==> config.mk <==
export PLATFORM = asap7
export DESIGN_NAME = wb_master_rw
export DESIGN_NICKNAME = d
export VERILOG_FILES = /design/src/rtl/wb_master_pkg.sv /design/src/rtl/wb_master_rw_timeout_cnt.sv /design/src/rtl/wb_master_rw.sv
export SDC_FILE = /design/constraint.sdc
export NUM_CORES = 1
export LEC_CHECK = 0
export ABC_AREA = 1
export BUFFER_PORTS_ARGS = -buffer_cell BUFx2_ASAP7_75t_R
export CORE_ASPECT_RATIO = 0.8
export CORE_MARGIN = 2
export CORE_UTILIZATION = 48
export CORNER = WC
export CTS_CLUSTER_SIZE = 40
export DETAILED_ROUTE_END_ITERATION = 8
export PLACE_DENSITY_LB_ADDON = 0.3
export SYNTH_ARGS = -nofsm -noshare
export SYNTH_HDL_FRONTEND = slang
export SYNTH_SLANG_ARGS = --single-unit
==> constraint.sdc <==
# times in ps, capacitances in fF
create_clock -name wb_clk_i -period 580 [get_ports wb_clk_i]
set_input_delay 87 -clock wb_clk_i [delete_from_list [all_inputs] [get_ports wb_clk_i]]
set_output_delay 87 -clock wb_clk_i [all_outputs]
set_load 2 [all_outputs]
==> src/rtl/wb_master_pkg.sv <==
// Shared definitions for the Wishbone classic read/write master:
// FSM state encodings, bus widths and the default timeout.
package wb_master_pkg;

  localparam int unsigned WB_DAT_W = 32;
  localparam int unsigned WB_ADR_W = 32;
  localparam int unsigned WB_SEL_W = 4;

  // Bus cycles allowed in BUS before the optional timeout aborts the access
  localparam logic [15:0] C_TIMEOUT_DEFAULT = 16'd1000;

  typedef enum logic [1:0] {
    ST_IDLE = 2'd0,
    ST_BUS  = 2'd1,
    ST_RESP = 2'd2
  } state_t;

endpackage

==> src/rtl/wb_master_rw_timeout_cnt.sv <==
// Bus-cycle timeout counter for wb_master_rw. Cleared when a command is
// accepted, counts every cycle spent in BUS, and raises o_tc during the
// C_TIMEOUT-th BUS cycle so the FSM can abort on that cycle's edge.
module wb_timeout_cnt #(
  parameter int unsigned C_TIMEOUT   = 1000,
  parameter int unsigned C_TIMEOUT_W = 16
) (
  input  logic i_clk,
  input  logic i_rst,
  input  logic i_clr,
  input  logic i_en,
  output logic o_tc
);

  localparam logic [C_TIMEOUT_W-1:0] C_LAST = C_TIMEOUT_W'(C_TIMEOUT - 1);

  logic [C_TIMEOUT_W-1:0] r_cnt;

  // Count BUS cycles; restart on each accepted command and stop at the last count
  always_ff @(posedge i_clk or posedge i_rst) begin
    if (i_rst) begin
      r_cnt <= '0;
    end else if (i_clr) begin
      r_cnt <= '0;
    end else if (i_en && (r_cnt != C_LAST)) begin
      r_cnt <= r_cnt + C_TIMEOUT_W'(1);
    end
  end

  assign o_tc = i_en && (r_cnt == C_LAST);

endmodule

==> src/rtl/wb_master_rw.sv <==
// Wishbone classic single-access master bridging a valid/ready command
// channel to one bus cycle and returning a valid/ready response.
// Optional feature: define WB_MASTER_TIMEOUT_EN to abort silent bus cycles
// after C_TIMEOUT BUS cycles (reported as err + timeout).
module wb_master_rw
  import wb_master_pkg::*;
#(
  parameter int unsigned C_TIMEOUT   = 32'(C_TIMEOUT_DEFAULT),
  parameter int unsigned C_TIMEOUT_W = 16
) (
  input  logic                wb_clk_i,
  input  logic                wb_rst_i,
  // command channel
  input  logic                cmd_valid_i,
  output logic                cmd_ready_o,
  input  logic                cmd_we_i,
  input  logic [WB_ADR_W-1:0] cmd_adr_i,
  input  logic [WB_DAT_W-1:0] cmd_dat_i,
  input  logic [WB_SEL_W-1:0] cmd_sel_i,
  // response channel
  output logic                rsp_valid_o,
  input  logic                rsp_ready_i,
  output logic [WB_DAT_W-1:0] rsp_dat_o,
  output logic                rsp_err_o,
  output logic                rsp_timeout_o,
  // Wishbone master
  output logic                wb_cyc_o,
  output logic                wb_stb_o,
  output logic                wb_we_o,
  output logic [WB_SEL_W-1:0] wb_sel_o,
  output logic [WB_ADR_W-1:0] wb_adr_o,
  output logic [WB_DAT_W-1:0] wb_dat_o,
  input  logic [WB_DAT_W-1:0] wb_dat_i,
  input  logic                wb_ack_i,
  input  logic                wb_err_i
);

  state_t              r_state;
  logic                r_cyc;
  logic                r_we;
  logic [WB_SEL_W-1:0] r_sel;
  logic [WB_ADR_W-1:0] r_adr;
  logic [WB_DAT_W-1:0] r_wb_dat;
  logic                r_rsp_valid;
  logic [WB_DAT_W-1:0] r_rsp_dat;
  logic                r_rsp_err;
  logic                r_rsp_timeout;

  logic                w_cmd_fire;
  logic                w_in_bus;
  logic                w_tc;

  // Ready is gated by reset so it reads 0 while reset is held
  assign cmd_ready_o = (r_state == ST_IDLE) && !wb_rst_i;
  assign w_cmd_fire  = cmd_valid_i && cmd_ready_o;
  assign w_in_bus    = (r_state == ST_BUS);

`ifdef WB_MASTER_TIMEOUT_EN
  wb_timeout_cnt #(
    .C_TIMEOUT   (C_TIMEOUT),
    .C_TIMEOUT_W (C_TIMEOUT_W)
  ) u_timeout (
    .i_clk (wb_clk_i),
    .i_rst (wb_rst_i),
    .i_clr (w_cmd_fire),
    .i_en  (w_in_bus),
    .o_tc  (w_tc)
  );
`else
  // No timeout: BUS waits for the slave indefinitely
  assign w_tc = 1'b0;
  logic w_unused_cfg;
  assign w_unused_cfg = ^{32'(C_TIMEOUT), 32'(C_TIMEOUT_W)};
`endif

  // Command/bus/response FSM; all bus and response outputs are registered
  always_ff @(posedge wb_clk_i or posedge wb_rst_i) begin
    if (wb_rst_i) begin
      r_state       <= ST_IDLE;
      r_cyc         <= 1'b0;
      r_we          <= 1'b0;
      r_sel         <= '0;
      r_adr         <= '0;
      r_wb_dat      <= '0;
      r_rsp_valid   <= 1'b0;
      r_rsp_dat     <= '0;
      r_rsp_err     <= 1'b0;
      r_rsp_timeout <= 1'b0;
    end else begin
      case (r_state)
        ST_IDLE: begin
          if (w_cmd_fire) begin
            r_we     <= cmd_we_i;
            r_sel    <= cmd_sel_i;
            r_adr    <= cmd_adr_i;
            r_wb_dat <= cmd_we_i ? cmd_dat_i : '0;
            r_cyc    <= 1'b1;
            r_state  <= ST_BUS;
          end
        end
        ST_BUS: begin
          // err beats ack; either beats a timeout on the same edge
          if (wb_err_i) begin
            r_rsp_dat     <= '0;
            r_rsp_err     <= 1'b1;
            r_rsp_timeout <= 1'b0;
            r_rsp_valid   <= 1'b1;
            r_cyc         <= 1'b0;
            r_state       <= ST_RESP;
          end else if (wb_ack_i) begin
            r_rsp_dat     <= r_we ? '0 : wb_dat_i;
            r_rsp_err     <= 1'b0;
            r_rsp_timeout <= 1'b0;
            r_rsp_valid   <= 1'b1;
            r_cyc         <= 1'b0;
            r_state       <= ST_RESP;
          end else if (w_tc) begin
            r_rsp_dat     <= '0;
            r_rsp_err     <= 1'b1;
            r_rsp_timeout <= 1'b1;
            r_rsp_valid   <= 1'b1;
            r_cyc         <= 1'b0;
            r_state       <= ST_RESP;
          end
        end
        ST_RESP: begin
          if (rsp_ready_i) begin
            r_rsp_valid <= 1'b0;
            r_state     <= ST_IDLE;
          end
        end
        default: begin
          r_cyc       <= 1'b0;
          r_rsp_valid <= 1'b0;
          r_state     <= ST_IDLE;
        end
      endcase
    end
  end

  assign wb_cyc_o      = r_cyc;
  assign wb_stb_o      = r_cyc;
  assign wb_we_o       = r_we;
  assign wb_sel_o      = r_sel;
  assign wb_adr_o      = r_adr;
  assign wb_dat_o      = r_wb_dat;
  assign rsp_valid_o   = r_rsp_valid;
  assign rsp_dat_o     = r_rsp_dat;
  assign rsp_err_o     = r_rsp_err;
  assign rsp_timeout_o = r_rsp_timeout;

endmodule

=== Word level (Yosys, flattened, before mapping) ===
Index checks and enable logic that the tools add are counted.

* Logic and storage cells: 45
* Output and inout port bits: 107
* Flip-flop bits (word level): 107

* Reduce and logical (&&, ||, !) cells: 10
* Muxes and demuxes: 18
* Equal/unequal tests: 5
* Bitwise gates (word level): 2

{| class="wikitable"
|+ Operators with widths
! kind !! count
|-
| 2-to-1 mux 32 bit || 4
|-
| AND reduction 3 bit || 3
|-
| 2-to-1 mux 2 bit || 4
|-
| 2-to-1 mux 1 bit || 7
|-
| case mux 1 bit (3 select lines) || 2
|-
| case mux 2 bit (3 select lines) || 1
|-
| inequality test 2 bit (second input constant) || 2
|-
| AND reduction 2 bit || 2
|-
| inequality test 3 bit (second input constant) || 1
|-
| == test 2 x 1 -> 1 bit (second input constant) || 1
|-
| == test 2 bit (second input constant) || 1
|-
| logical AND 1 bit || 2
|-
| logical NOT 2 bit || 1
|-
| NOT 1 bit || 2
|-
| nonzero test 2 bit || 1
|-
| logical NOT 1 bit || 1
|}

=== Depth between registers and ports, before layout ===
Gate-level depths: netlist of run 1.

* Depth after elaboration: 5
* Depth in mapped cells: 8
* Mapped depth without buffers: 6

=== Worst setup path before layout of run 1 ===
Ideal clock, no wire load.

* Path type: register to register
* Start: reg r_state[0]
* End: reg r_rsp_dat[10] (netlist: rsp_dat_o[10])
* Data arrival time: 299.7 ps
* Setup time: 36.8 ps
* Data required time: 543.2 ps
* Stages on the path, launching flop included: 8
* Path slack: 243.4 ps
* Path buffers: 2
* Clock period less this slack: 336.6 ps
* Cells stage by stage: DFFASRHQNx1 -> INVx3 -> NAND2x2 -> NOR2x2 -> INVx2 -> BUFx12f -> BUFx4f -> OAI21x1

* Longest elaborated chain between the ends: 2

{| class="wikitable"
|+ Ends and longest elaborated chain
! item !! RTL line !! RTL
|-
| start: declaration || wb_master_rw.sv:38 || <nowiki>state_t r_state;</nowiki>
|-
| start signal: assignment || wb_master_rw.sv:79 || <nowiki>r_state <= ST_IDLE;</nowiki>
|-
| start signal: assignment || wb_master_rw.sv:98 || <nowiki>r_state <= ST_BUS;</nowiki>
|-
| start signal: assignment || wb_master_rw.sv:109 || <nowiki>r_state <= ST_RESP;</nowiki>
|-
| == test 2 x 1 -> 1 bit || wb_master_rw.sv:90 || <nowiki>case (r_state)</nowiki>
|-
| AND reduction 2 bit (no source line) || n/a ||
|-
| end signal: assignment || wb_master_rw.sv:111 || <nowiki>r_rsp_dat <= r_we ? '0 : wb_dat_i;</nowiki>
|-
| end: declaration || wb_master_rw.sv:45 || <nowiki>logic [WB_DAT_W-1:0] r_rsp_dat;</nowiki>
|}

Every way passes these cells.
A chain may end at the register's enable or synchronous reset.

=== Worst setup path in the final report of run 1 ===
* Start: reg r_state[1]
* End: out cmd_ready_o

* Longest elaborated chain between the ends: 2

{| class="wikitable"
|+ Ends and longest elaborated chain
! item !! RTL line !! RTL
|-
| logical NOT 2 bit || wb_master_rw.sv:54 || <nowiki>assign cmd_ready_o = (r_state == ST_IDLE) && !wb_rst_i;</nowiki>
|-
| logical AND 1 bit || wb_master_rw.sv:54 ||
|-
| end: declaration || wb_master_rw.sv:15 || <nowiki>output logic cmd_ready_o,</nowiki>
|}

Every way passes these cells.

==> results of run 1 <==
==> metal layers <==
metal  global-route usage, %  share of wire, %  routed length, um
M3                      13.2                42                816
M4                      5.84                14                277
M5                      3.73               8.0                156
M7                         0                 0                  0
M2                      16.3                36                708
M6                         0                 0                  0
==> power by group through the flow <==
stage / Clock, mW / Combinational, mW / Sequential (mW)
global placement: 0 / 0.238 / 0.242
floorplan: 0 / 0.169 / 0.238
CTS: 0.0863 / 0.240 / 0.239
global route: 0.0911 / 0.251 / 0.241
detailed placement: 0 / 0.240 / 0.242
finish: 0.0846 / 0.236 / 0.238
==> flip-flops by register name (all words and copies together) (netlist names) <==
name         count
rsp_dat_o       32
wb_dat_o        32
rsp_err_o        1
wb_sel_o         4
rsp_valid_o      1
wb_adr_o        32
r_state          2
wb_cyc_o         1
wb_we_o          1
==> cells by family (layout without fill, tap and decap cells) <==
kind of cell,count (synthesis),after routing,synth area share (%)
flip-flops,106,106,46.8
AND/OR/NAND/NOR,176,176,24.9
other,2,107,0.102
AO/OA/AOI/OAI,107,107,14.5
buffers and inverters,182,379,13.7
==> final timing paths <==
path                         startpoint       endpoint  slack [ps]
setup / recovery             r_state[1]    cmd_ready_o         107
hold / removal             cmd_adr_i[1]    wb_adr_o[1]          19
setup reg to reg             r_state[1]   wb_adr_o[18]         128
hold reg to reg             rsp_valid_o    rsp_valid_o          81
max in group asynchronous      wb_rst_i   wb_dat_o[17]         358
min in group asynchronous      wb_rst_i  rsp_dat_o[31]          45
==> through the flow <==
stage / hold slack (ps) / utilization (%) / area [um2]
2_1_floorplan: 78.6 / - / 90.4
3_3_place_gp: 82.2 / 60.4 / 104
3_5_place_dp: 82.4 / 60.4 / 104
4_1_cts: 16.3 / 61.3 / 106
5_1_grt: 11.8 / 61.3 / 106
6_report: 18.7 / 61.3 / 106
==> tightest hold or removal path, stage by stage <==
cell	delay, ps
BUFx2	24
NAND3x1	21
OAI21x1	13
==> cell usage after synthesis <==
| cell | number | share of area (%) |
|---|---|---|
| AND2x2 | 32 | 3.3 |
| AND2x6 | 1 | 0.20 |
| AND3x1 | 1 | 0.10 |
| AO21x1 | 1 | 0.10 |
| AOI21x1 | 2 | 0.27 |
| BUFx12f | 9 | 2.8 |
| BUFx2 | 11 | 0.93 |
| BUFx3 | 8 | 0.82 |
| BUFx4 | 6 | 0.71 |
| BUFx4f | 2 | 0.27 |
| BUFx5 | 3 | 0.41 |
| BUFx6f | 3 | 0.51 |
| DFFASRHQNx1 | 106 | 47 |
| INVx1 | 137 | 7.0 |
| INVx2 | 1 | 0.068 |
| INVx3 | 1 | 0.085 |
| INVx8 | 1 | 0.17 |
| NAND2x1 | 25 | 2.5 |
| NAND2x2 | 10 | 1.7 |
| NAND3x1 | 69 | 13 |
| NOR2x2 | 3 | 0.51 |
| NOR3x1 | 1 | 0.19 |
| OAI21x1 | 104 | 14 |
| OR2x2 | 1 | 0.10 |
| OR3x1 | 33 | 3.4 |
| TIEHIx1 | 1 | 0.051 |
| TIELOx1 | 1 | 0.051 |
==> layout make-up <==
| type | instances | area [um2] | area share [%] |
|---|---|---|---|
| sequential | 106 | 40.2 | 38.0 |
| multi-input combinational | 283 | 33.8 | 32.0 |
| timing repair buffer | 225 | 16.6 | 15.7 |
| inverter | 140 | 6.34 | 6.00 |
| tie | 107 | 4.68 | 4.43 |
| tap | 86 | 2.51 | 2.37 |
| clock buffer | 12 | 1.34 | 1.27 |
| clock inverter | 2 | 0.160 | 0.152 |
==> layout by cell type (no fill, tap or decap), drive strengths merged <==
master and count:
AND2 33, AND3 1, AO21 1, AOI21 2, BUF 237, DFFASRHQN 106
INV 142, NAND2 35, NAND3 69, NOR2 3, NOR3 1, OAI21 104
OR2 1, OR3 33, TIEHI 106, TIELO 1
==> summary.md, run 1 <==
| Metric | Value |
|---|---|
| Number of setup buffers added after CTS | `0` |
| Pin count of the biggest net entering global routing | `71` |
| DRC Markers | `0` |
| Sequential fraction of design power | `42.7%` |
| Power Dens Cells | `5290 mW/mm2` |
| Gate Count Post-Synth | `573` |
| Data required time of the worst path | `493 ps` |
| Crit-path slowest cell | `DFFASRHQNx1` |
| Pre-CTS worst setup slack | `134 ps` |
| Unrepaired setup endpoints after global routing | `no` |
| Setup crit start kind | `register` |
| Cell chosen for the clock root | `BUFx4` |
| Fraction of final layout cells sized beyond drive strength 1 | `33.1%` |
| Path category of the worst min-delay check | `input port to register` |
| Cts bufs inserted | `9` |
| Initial DRT Pass Iterations | `4` |
| Number of distinct library cells after synthesis | `27` |
| PnR worst setup slack | `107 ps` |
| Port Buf Inserts | `212` |
| Initial Util | `49.8%` |
| Cell-internal power | `0.337 mW` |
| Detailed-route wire length per cell | `2.04 um` |
| Gate power share | `42.2%` |
| Wire length of the first global-routing pass | `3.03 mm` |
| DIE AREA | `302 um2` |
| Top-Level Pins | `214` |
| Synth warnings | `1` |
| Leftover overflow at the end of global routing | `0` |
| Clock group share of total power | `15.1%` |
| Layout overhead on the synthesized area | `23.1%` |
| Minimum clock period | `473 ps` |
| Sum of net half-perimeters after detailed placement | `1.53 mm` |
| Number of nets with antenna violations after detailed routing | `0` |
| Max Cap Viol | `0` |
| Longest Clk Path Bufs | `2` |
| GPL Wtd Cong | `0.542` |
| Insertion delay of the later-clocked pin in the worst-skew pair | `96 ps` |
| Via count of the first global-routing pass | `5439` |
| Peak supply drop | `2.70 mV` |
| Setup TNS | `0 ps` |
| Ordered cell list for the critical path | `NAND2x2 > NOR2x2 > BUFx2` |
| Flip-flop and latch count after synthesis | `106` |
| Total of fill cells in the finished design | `997` |
| CTS tree | `done` |
| Power dissipated by switching net loads | `0.221 mW` |
| Clock-pin slew of the registers on the worst-case setup and hold paths | `43 ps` |
| Number of cells in the design after placement | `947` |
| Total number of placement rows | `43` |
| Maximum single-stage delay on the critical path | `148 ps` |
| Via Count | `5862` |
| Sum of internal, switching and leakage power | `0.559 mW` |
| Worst path top cell family by delay | `flip-flops` |
| Outcome | `finished clean` |
| Overall track demand over capacity in global routing | `7.81%` |
| DR vias/cell | `6.10` |
| Wirelength, routed | `1.96 mm` |
| CTS HTree Levels | `3` |
| # nets final | `979` |
| Clock skew | `5.58 ps` |
| Largest fanout on the critical path | `10` |
| Worst path depth | `3` |
| Leakage power figure | `973 nW` |
| Worst slew margin | `32.0%` |
| Non-filler cells, final | `961` |
| Height of the chip | `16.0 um` |
| Kind of end point of the critical path | `output pin` |
| CTS-repair resized insts | `0` |
| Sequential share of the synthesized area | `46.8%` |
| Cell depth of the worst flop-to-flop path | `5` |
| Total count of hold-check failures in the final report | `0` |
| Max Slew Vio Count | `0` |
| Cts hold-fix bufs | `0` |
| Maximum clock frequency | `2.11 GHz` |
| Number of antenna repair diodes | `0` |
| Fraction of power spent switching nets | `39.5%` |
| Horizontal die dimension | `19.0 um` |
| Average footprint of a synthesized cell | `0.150 um2` |
| Critical path class | `register to output pin` |
| DRT iter0 DRCs | `97` |
| Final clock period utilization by the worst path | `81.6%` |
| Number of sinks driven by the clock tree | `106` |
| Data arrival at the endpoint of the critical path | `386 ps` |
| Number of instances on the worst hold path | `3` |
| Setup violators final | `0` |
| Area of the core | `172 um2` |
| Netlist area before placement | `85.8 um2` |
| Buffering stage count on the worst path with inverters included | `1` |
| Transition at the pin with the smallest max-transition slack | `218 ps` |
Note: power is estimated with default switching activity, not from simulation.
==> run 2: changes to the inputs <==
--- a/config.mk
+++ b/config.mk
@@ -5,11 +5,11 @@
 export SDC_FILE = /design/constraint.sdc
 export NUM_CORES = 1
 export LEC_CHECK = 0
-export ABC_AREA = 1
+export ABC_AREA = 0
 export BUFFER_PORTS_ARGS = -buffer_cell BUFx2_ASAP7_75t_R
 export CORE_ASPECT_RATIO = 0.8
 export CORE_MARGIN = 2
-export CORE_UTILIZATION = 48
+export CORE_UTILIZATION = 52
 export CORNER = WC
 export CTS_CLUSTER_SIZE = 40
 export DETAILED_ROUTE_END_ITERATION = 8
==> constraint.sdc (replaced) <==
# times in ps, capacitances in fF
create_clock -name wb_clk_i -period 440 [get_ports wb_clk_i]
set_input_delay 66 -clock wb_clk_i [delete_from_list [all_inputs] [get_ports wb_clk_i]]
set_output_delay 66 -clock wb_clk_i [all_outputs]
set_load 2 [all_outputs]
==> run 2 against run 1 <==
Combinational power grew 80%. Count of clock-buffer cells in the layout grew 3. Clock skew grew 1.5 ps. Cell area shrank 4.5%. Final cell count shrank 5.5%. Die area shrank 12%. Synthesized area shrank 7.9%. Power grew 59%. Worst setup slack lost 79 ps. Critical path type is now register to register. Largest cell class unchanged.
==> summary.md, run 2 <==
| Metric | Value |
|---|---|
| Netlist area before placement | `79.0 um2 (-7.9%)` |
| Crit Reg-Reg Startpoint | `r_state[1]` |
| Clock skew | `7.13 ps (+1.55 ps)` |
| Fraction of final layout cells sized beyond drive strength 1 | `44.0% (+11 points)` |
| CTS-repair resized insts | `0 (unchanged)` |
| Data required time of the worst path | `510 ps (+17 ps)` |
| Pin count of the biggest net entering global routing | `62 (-13%)` |
| Minimum clock period | `412 ps` |
| Number of sinks driven by the clock tree | `106 (unchanged)` |
| Leftover overflow at the end of global routing | `0 (unchanged)` |
| Power Dens Cells | `8810 mW/mm2 (+66%)` |
| Outcome | `finished clean` |
| Total count of hold-check failures in the final report | `0 (unchanged)` |
| Kind of end point of the critical path | `register` |
| DRC Markers | `0 (unchanged)` |
| Proportion of netlist area held by the largest area contributor | `50.8% (+4.0 points)` |
| Number of distinct library cells after synthesis | `23 (-15%)` |
| Wirelength, routed | `2.08 mm (+6.3%)` |
| Max Slew Vio Count | `0 (unchanged)` |
| Layout overhead on the synthesized area | `27.6%` |
| Height of the chip | `15.0 um (-5.9%)` |
| Pre-CTS worst setup slack | `48.0 ps (-86.5 ps)` |
| DRT iter0 DRCs | `196 (+100%)` |
| Most common cell after layout, fill and taps aside | `BUFx2` |
| Endpoint with the worst hold slack | `rsp_dat_o[26]` |
| Average footprint of a synthesized cell | `0.151 um2 (+0.70%)` |
| Slack of the worst reg-to-reg path | `28 ps (-101 ps)` |
| CTS tree | `done` |
| Transition at the pin with the smallest max-transition slack | `248 ps (+30.1 ps)` |
| Final clock period utilization by the worst path | `93.7%` |
| Cell taking the most area after synthesis | `DFFASRHQNx1` |
| Unrepaired setup endpoints after global routing | `no` |
| Sum of net half-perimeters after detailed placement | `1.56 mm (+1.9%)` |
| Top_reg_cell synth | `DFFASRHQNx1` |
| Peak supply drop | `3.73 mV (+38%)` |
| Port Buf Inserts | `212 (unchanged)` |
| Number of nets with antenna violations after detailed routing | `0 (unchanged)` |
| Top cells by area, synth | `DFFASRHQNx1 (51%), AO31x2 (9.4%), OA21x2 (9.0%)` |
| Via Count | `6422 (+9.6%)` |
| CTS HTree Levels | `3 (unchanged)` |
| GR M4 Demand/Resource | `5.24% (-0.61 points)` |
| DIE AREA | `267 um2 (-12%)` |
| Overall track demand over capacity in global routing | `9.15% (+1.3 points)` |
| Initial Util | `53.4% (+3.6 points)` |
| Top-count cell post-synth | `INVx1` |
| Leakage power figure | `897 nW (-7.8%)` |
| Data arrival at the endpoint of the critical path | `482 ps (+96 ps)` |
| Top library cells by usage in the layout, fill and taps aside | `BUFx2 (231), INVx1 (106), DFFASRHQNx1 (106), TIEHIx1 (106), OA21x2 (70)` |
| Critical path class | `register to register` |
| Cell chosen for the clock root | `BUFx4` |
| Total number of placement rows | `40 (-7.0%)` |
| Horizontal die dimension | `17.8 um (-6.2%)` |
| Cell depth of the worst flop-to-flop path | `4 (-1)` |
| Clock-pin slew of the registers on the worst-case setup and hold paths | `43 ps (about the same)` |
| Max Cap Viol | `0 (unchanged)` |
| Setup TNS | `0 ps (unchanged)` |
| Top-Level Pins | `214 (unchanged)` |
| Longest Clk Path Bufs | `2 (unchanged)` |
| Largest fanout on the critical path | `28 (+18)` |
| Top cells by count, synth | `INVx1 (107), DFFASRHQNx1 (106), OA21x2 (70)` |
| Synth warnings | `1 (unchanged)` |
| Initial DRT Pass Iterations | `4 (unchanged)` |
| DR vias/cell | `7.07 (+16%)` |
| Path category of the worst min-delay check | `input port to register` |
| Cts bufs inserted | `9 (unchanged)` |
| Detailed-route wire length per cell | `2.29 um (+12%)` |
| Setup crit start kind | `register` |
| Flip-flop and latch count after synthesis | `106 (unchanged)` |
| Gate Count Post-Synth | `524 (-8.6%)` |
| Insertion delay of the later-clocked pin in the worst-skew pair | `97 ps (+2 ps)` |
| Worst reg2reg path endpoint | `rsp_dat_o[7]` |
| Via count of the first global-routing pass | `5800 (+6.6%)` |
| Sum of internal, switching and leakage power | `0.888 mW (+59%)` |
| Worst slew margin | `22.5% (-9.4 points)` |
| Sequential share of the synthesized area | `50.8% (+4.0 points)` |
| Number of antenna repair diodes | `0 (unchanged)` |
| Setup violators final | `0 (unchanged)` |
| Area of the core | `148 um2 (-14%)` |
| GPL Wtd Cong | `0.602 (+11%)` |
| Number of instances on the worst hold path | `3 (unchanged)` |
| Wire length of the first global-routing pass | `3.16 mm (+4.6%)` |
| Post-route core utilization | `68.1% (+6.8 points)` |
| PnR worst setup slack | `27.6 ps (-79.0 ps)` |
| M3 Resource Use GR | `16.4% (+3.2 points)` |
| Beginning of the worst hold path | `wb_dat_i[26]` |
| Busiest metal layer after global routing | `M2` |
| Share of flip-flops with an asynchronous set or reset after synthesis | `100% (unchanged)` |
| Maximum clock frequency | `2.42 GHz` |
| M2 capacity usage during global routing | `20.0% (+3.8 points)` |
| # nets final | `930 (-5.0%)` |
==> run 2: cell types whose count changed in the layout (fill, tap and decap cells not counted), moves of 32 or more <==
cell,previous run,this run
OAI21x1,104,1
OA21x2,0,70
NAND3x1,69,0
OR4x1,0,37
AO21x1,1,34
AND3x1,1,33
AND5x1,0,32
AO31x2,0,32
==> run 2: final cells by class <==
class	instances	area [um2]
inverter	110	4.91
clock buffer	15	1.69
fill	761	47.3
multi-input combinational	251	29.3
sequential	106	40.2
tie	107	4.68
tap	80	2.33
clock inverter	1	0.0729
timing repair buffer	238	17.7
==> run 2: worst max-delay path by stage <==
stage                     from             to  cells after the start
CTS                 r_state[1]    cmd_ready_o                      3
global route        r_state[1]    cmd_ready_o                      3
detailed placement  r_state[1]   rsp_dat_o[7]                      3
floorplan             wb_rst_i   wb_dat_o[31]                      4
finish              r_state[1]   rsp_dat_o[7]                      4
global placement    r_state[1]  rsp_dat_o[14]                      3
==> run 2: routing by layer <==
layer / wire (um) / vias up
M1: - / 2281
M2: 729 / 3439
M3: 919 / 576
M4: 293 / 126
M5: 139 / 0
M6: 0 / 0
M7: 0 / -
==> run 2: kinds of logic (layout without fill, tap and decap cells) <==
logic type	Yosys count	count (layout)	synth area share [%]
compound gates	139	139	22.7
buf+inv	165	364	12.0
simple gates	112	112	14.4
flops	106	106	50.8
other cells	2	107	0.111
==> run 2: critical path: stages (launching register included) <==
cell and delay, ps:
DFFASRHQNx1 100, BUFx2 46, BUFx2 121, AO31x2 69
OA21x2 32
==> run 2: stage by stage <==
stage	cells	area, um2	hold WS (ps)
3_3_place_gp	886	98.7	82.9
6_report	908	101	17.1
2_1_floorplan	629	83.7	76.9
5_1_grt	908	101	11.1
4_1_cts	905	101	0.116
3_5_place_dp	886	98.7	84.5
==> run 2: where the power goes <==
part | total (mW) | switching (mW) | leakage (nW) | internal [mW]
combinational | 0.424 | 0.219 | 610 | 0.205
sequential | 0.342 | 0.0240 | 257 | 0.318
clock | 0.123 | 0.0684 | 29.6 | 0.0541
==> run 2: repair_timing <==
action | CTS | global route
setup buffers | 2 | 0
setup endpoints to repair | 1 | 0
hold endpoints to repair | 1 | 9
hold buffers | 1 | 3
==> run 3: changes to the inputs <==
--- a/config.mk
+++ b/config.mk
@@ -9,10 +9,11 @@
 export BUFFER_PORTS_ARGS = -buffer_cell BUFx2_ASAP7_75t_R
 export CORE_ASPECT_RATIO = 0.8
 export CORE_MARGIN = 2
-export CORE_UTILIZATION = 52
+export CORE_UTILIZATION = 45
 export CORNER = WC
 export CTS_CLUSTER_SIZE = 40
 export DETAILED_ROUTE_END_ITERATION = 8
+export MAX_ROUTING_LAYER = M5
 export PLACE_DENSITY_LB_ADDON = 0.3
 export SYNTH_ARGS = -nofsm -noshare
 export SYNTH_HDL_FRONTEND = slang
==> run 3 against run 2 <==
Fmax rose by 0.34%. Die area grew 12%. Worst setup slack improved by 1.4 ps. Sequential cell count is the same. Clock skew decreased by 0.24 ps. Global-route usage grew 2.1 points. Sequential power is essentially flat. Critical path type is now register to output pin. Highest routed layer unchanged.
==> summary.md, run 3 (synthesis results as in run 2) <==
| Metric | Value |
|---|---|
| Cell chosen for the clock root | `BUFx4` |
| Pin count of the biggest net entering global routing | `48 (-23%)` |
| Crit-path slowest cell | `DFFASRHQNx1` |
| Top-Level Pins | `214 (unchanged)` |
| Path category of the worst min-delay check | `input port to asynchronous set/reset pin` |
| DIE AREA | `298 um2 (+12%)` |
| Clock skew | `6.89 ps (-0.235 ps)` |
| Worst slew margin | `25.6% (+3.1 points)` |
| Leftover overflow at the end of global routing | `0 (unchanged)` |
| Via count of the first global-routing pass | `5913 (+1.9%)` |
| Power dissipated by switching net loads | `0.323 mW (+3.8%)` |
| Buffering stage count on the worst path with inverters included | `3 (+1)` |
| Setup violators final | `0 (unchanged)` |
| Insertion delay of the later-clocked pin in the worst-skew pair | `98 ps (about the same)` |
| Via Count | `6420 (-0.031%)` |
| DRC Markers | `0 (unchanged)` |
| Setup crit start kind | `register` |
| Ordered cell list for the critical path | `BUFx3 > INVx1 > BUFx2` |
| Unrepaired setup endpoints after global routing | `no` |
| Final clock period utilization by the worst path | `93.4% (-0.32 points)` |
| Total of fill cells in the finished design | `908 (+19%)` |
| Initial DRT Pass Iterations | `4 (unchanged)` |
| Post-route core utilization | `59.3% (-8.8 points)` |
| DRT iter0 DRCs | `241 (+23%)` |
| CTS tree | `done` |
| Gate power share | `47.9% (+0.2 points)` |
| Data required time of the worst path | `374 ps (-136 ps)` |
| Kind of end point of the critical path | `output pin` |
| Total count of hold-check failures in the final report | `0 (unchanged)` |
| Sequential fraction of design power | `38.3% (-0.2 points)` |
| # nets final | `934 (+0.43%)` |
| Sum of net half-perimeters after detailed placement | `1.64 mm (+5.0%)` |
| Fraction of final layout cells sized beyond drive strength 1 | `44.2% (+0.27 points)` |
| Instance area at placement | `99.0 um2 (+0.30%)` |
| Final standard cell area without fillers | `101 um2 (+0.59%)` |
| Wirelength, routed | `2.17 mm (+4.4%)` |
| Horizontal die dimension | `18.8 um (+5.8%)` |
| Setup TNS | `0 ps (unchanged)` |
| Max Slew Vio Count | `0 (unchanged)` |
| CTS HTree Levels | `3 (unchanged)` |
| Sum of internal, switching and leakage power | `0.890 mW (+0.22%)` |
| Maximum clock frequency | `2.43 GHz (+0.34%)` |
| Top library cells by usage in the layout, fill and taps aside | `BUFx2 (231), INVx1 (106), DFFASRHQNx1 (106), TIEHIx1 (106), OA21x2 (70)` |
| Fraction of power spent switching nets | `36.2% (+1.2 points)` |
| Clock group share of total power | `13.8% (about the same)` |
| Longest Clk Path Bufs | `2 (unchanged)` |
| Critical path class | `register to output pin` |
| Outcome | `finished clean` |
| Detailed-route wire length per cell | `2.37 um (+3.2%)` |
| Total number of placement rows | `43 (+7.5%)` |
| Minimum clock period | `411 ps (-1.40 ps)` |
| Max Cap Viol | `0 (unchanged)` |
| Slack of the worst reg-to-reg path | `56 ps (+28 ps)` |
| Pre-CTS worst setup slack | `69.6 ps (+21.6 ps)` |
| Footprint of the flip-flops and latches | `40.2 um2 (unchanged)` |
| Initial Util | `46.2% (-7.2 points)` |
| Clock-pin slew of the registers on the worst-case setup and hold paths | `48 ps (+5 ps)` |
| Port Buf Inserts | `212 (unchanged)` |
| GPL Wtd Cong | `0.608 (+1.1%)` |
| Overall track demand over capacity in global routing | `11.2% (+2.1 points)` |
| Multi-input gate area | `29.3 um2 (unchanged)` |
| Cell depth of the worst flop-to-flop path | `5 (+1)` |
| Cts bufs inserted | `9 (unchanged)` |
| Wire length of the first global-routing pass | `3.28 mm (+3.6%)` |
| Largest fanout on the critical path | `33 (+18%)` |
| Worst reg2reg path endpoint | `wb_adr_o[26]` |
| DR vias/cell | `6.99 (-1.1%)` |
| Worst path top cell family by delay | `buffers and inverters` |
| Maximum single-stage delay on the critical path | `89 ps (-32 ps)` |
| Power Dens Cells | `8770 mW/mm2 (-0.37%)` |
| Height of the chip | `15.9 um (+5.5%)` |
| Leakage power figure | `900 nW (+0.37%)` |
| Cell-internal power | `0.567 mW (-1.7%)` |
| PnR worst setup slack | `29.0 ps (+1.40 ps)` |
| Data arrival at the endpoint of the critical path | `345 ps (-137 ps)` |
| Most common cell after layout, fill and taps aside | `BUFx2` |
| Crit Reg-Reg Startpoint | `r_state[1]` |
| Transition at the pin with the smallest max-transition slack | `238 ps (-9.97 ps)` |
| Number of sinks driven by the clock tree | `106 (unchanged)` |
| Peak supply drop | `4.01 mV (+7.5%)` |
| Layout overhead on the synthesized area | `28.4%` |
| Number of antenna repair diodes | `0 (unchanged)` |
| Number of nets with antenna violations after detailed routing | `0 (unchanged)` |
| Area of the core | `171 um2 (+16%)` |
## run 3: cell count changes in the layout (fill, tap and decap cells not counted), sizes merged
cell     delta
CKINVDC     +1
INV         +4
BUF         -1
## run 3: worst min-delay path, stage by stage
cell	delay, ps
BUFx2	24
BUFx2	35
INVx5	28
## run 3: routing by layer
layer	share of wire (%)	GRT usage [%]	wire length, um	up-vias
M3	42	15.1	916	568
M5	7.6	3.77	166	0
M6	0	-	0	0
M2	36	18.9	789	3423
M1	-	-	-	2289
M7	0	-	0	-
M4	14	4.89	301	140
## run 3: per-stage QoR
step / hold slack (ps) / std cells
finish: 7.77 / 918
global route: 2.38 / 918
CTS: 4.66 / 913
detailed placement: 85.2 / 894
global placement: 82.9 / 894
floorplan: 76.9 / 629
## run 3: power groups by stage
stage	logic [mW]	registers (mW)	clock network [mW]
final	0.426	0.341	0.123
after global routing	0.450	0.345	0.130
after CTS	0.429	0.342	0.124
after detailed placement	0.426	0.349	0
after global placement	0.420	0.348	0
after floorplan	0.299	0.346	0
## run 3: worst max path at each step
stage                     startpoint  slack [ps]      endpoint  cells after the start
after floorplan             wb_rst_i          33  wb_dat_o[31]                      4
after global placement    r_state[0]          75       wb_we_o                      4
after detailed placement  r_state[1]          70  wb_adr_o[26]                      4
after CTS                 r_state[1]           2   cmd_ready_o                      3
after global routing         wb_we_o          11       wb_we_o                      3
final                        wb_we_o          29       wb_we_o                      3
## run 3: layout make-up
type,count,area share [%]
Inverter,110,4.84
Multi-Input combinational cell,251,28.9
Sequential cell,106,39.6
Clock inverter,6,0.776
Timing Repair Buffer,242,17.7
Clock buffer,10,1.11
Tap cell,86,2.47
Tie cell,107,4.61
## run 3: repair_timing
| action | 4_1_cts | 5_1_grt |
|---|---|---|
| endpoints found under the setup margin | 1 | 1 |
| setup buffers | 0 | 5 |
| hold buffers | 3 | 0 |
| resized for setup | 1 | 0 |
| endpoints found under the hold margin | 13 | 0 |
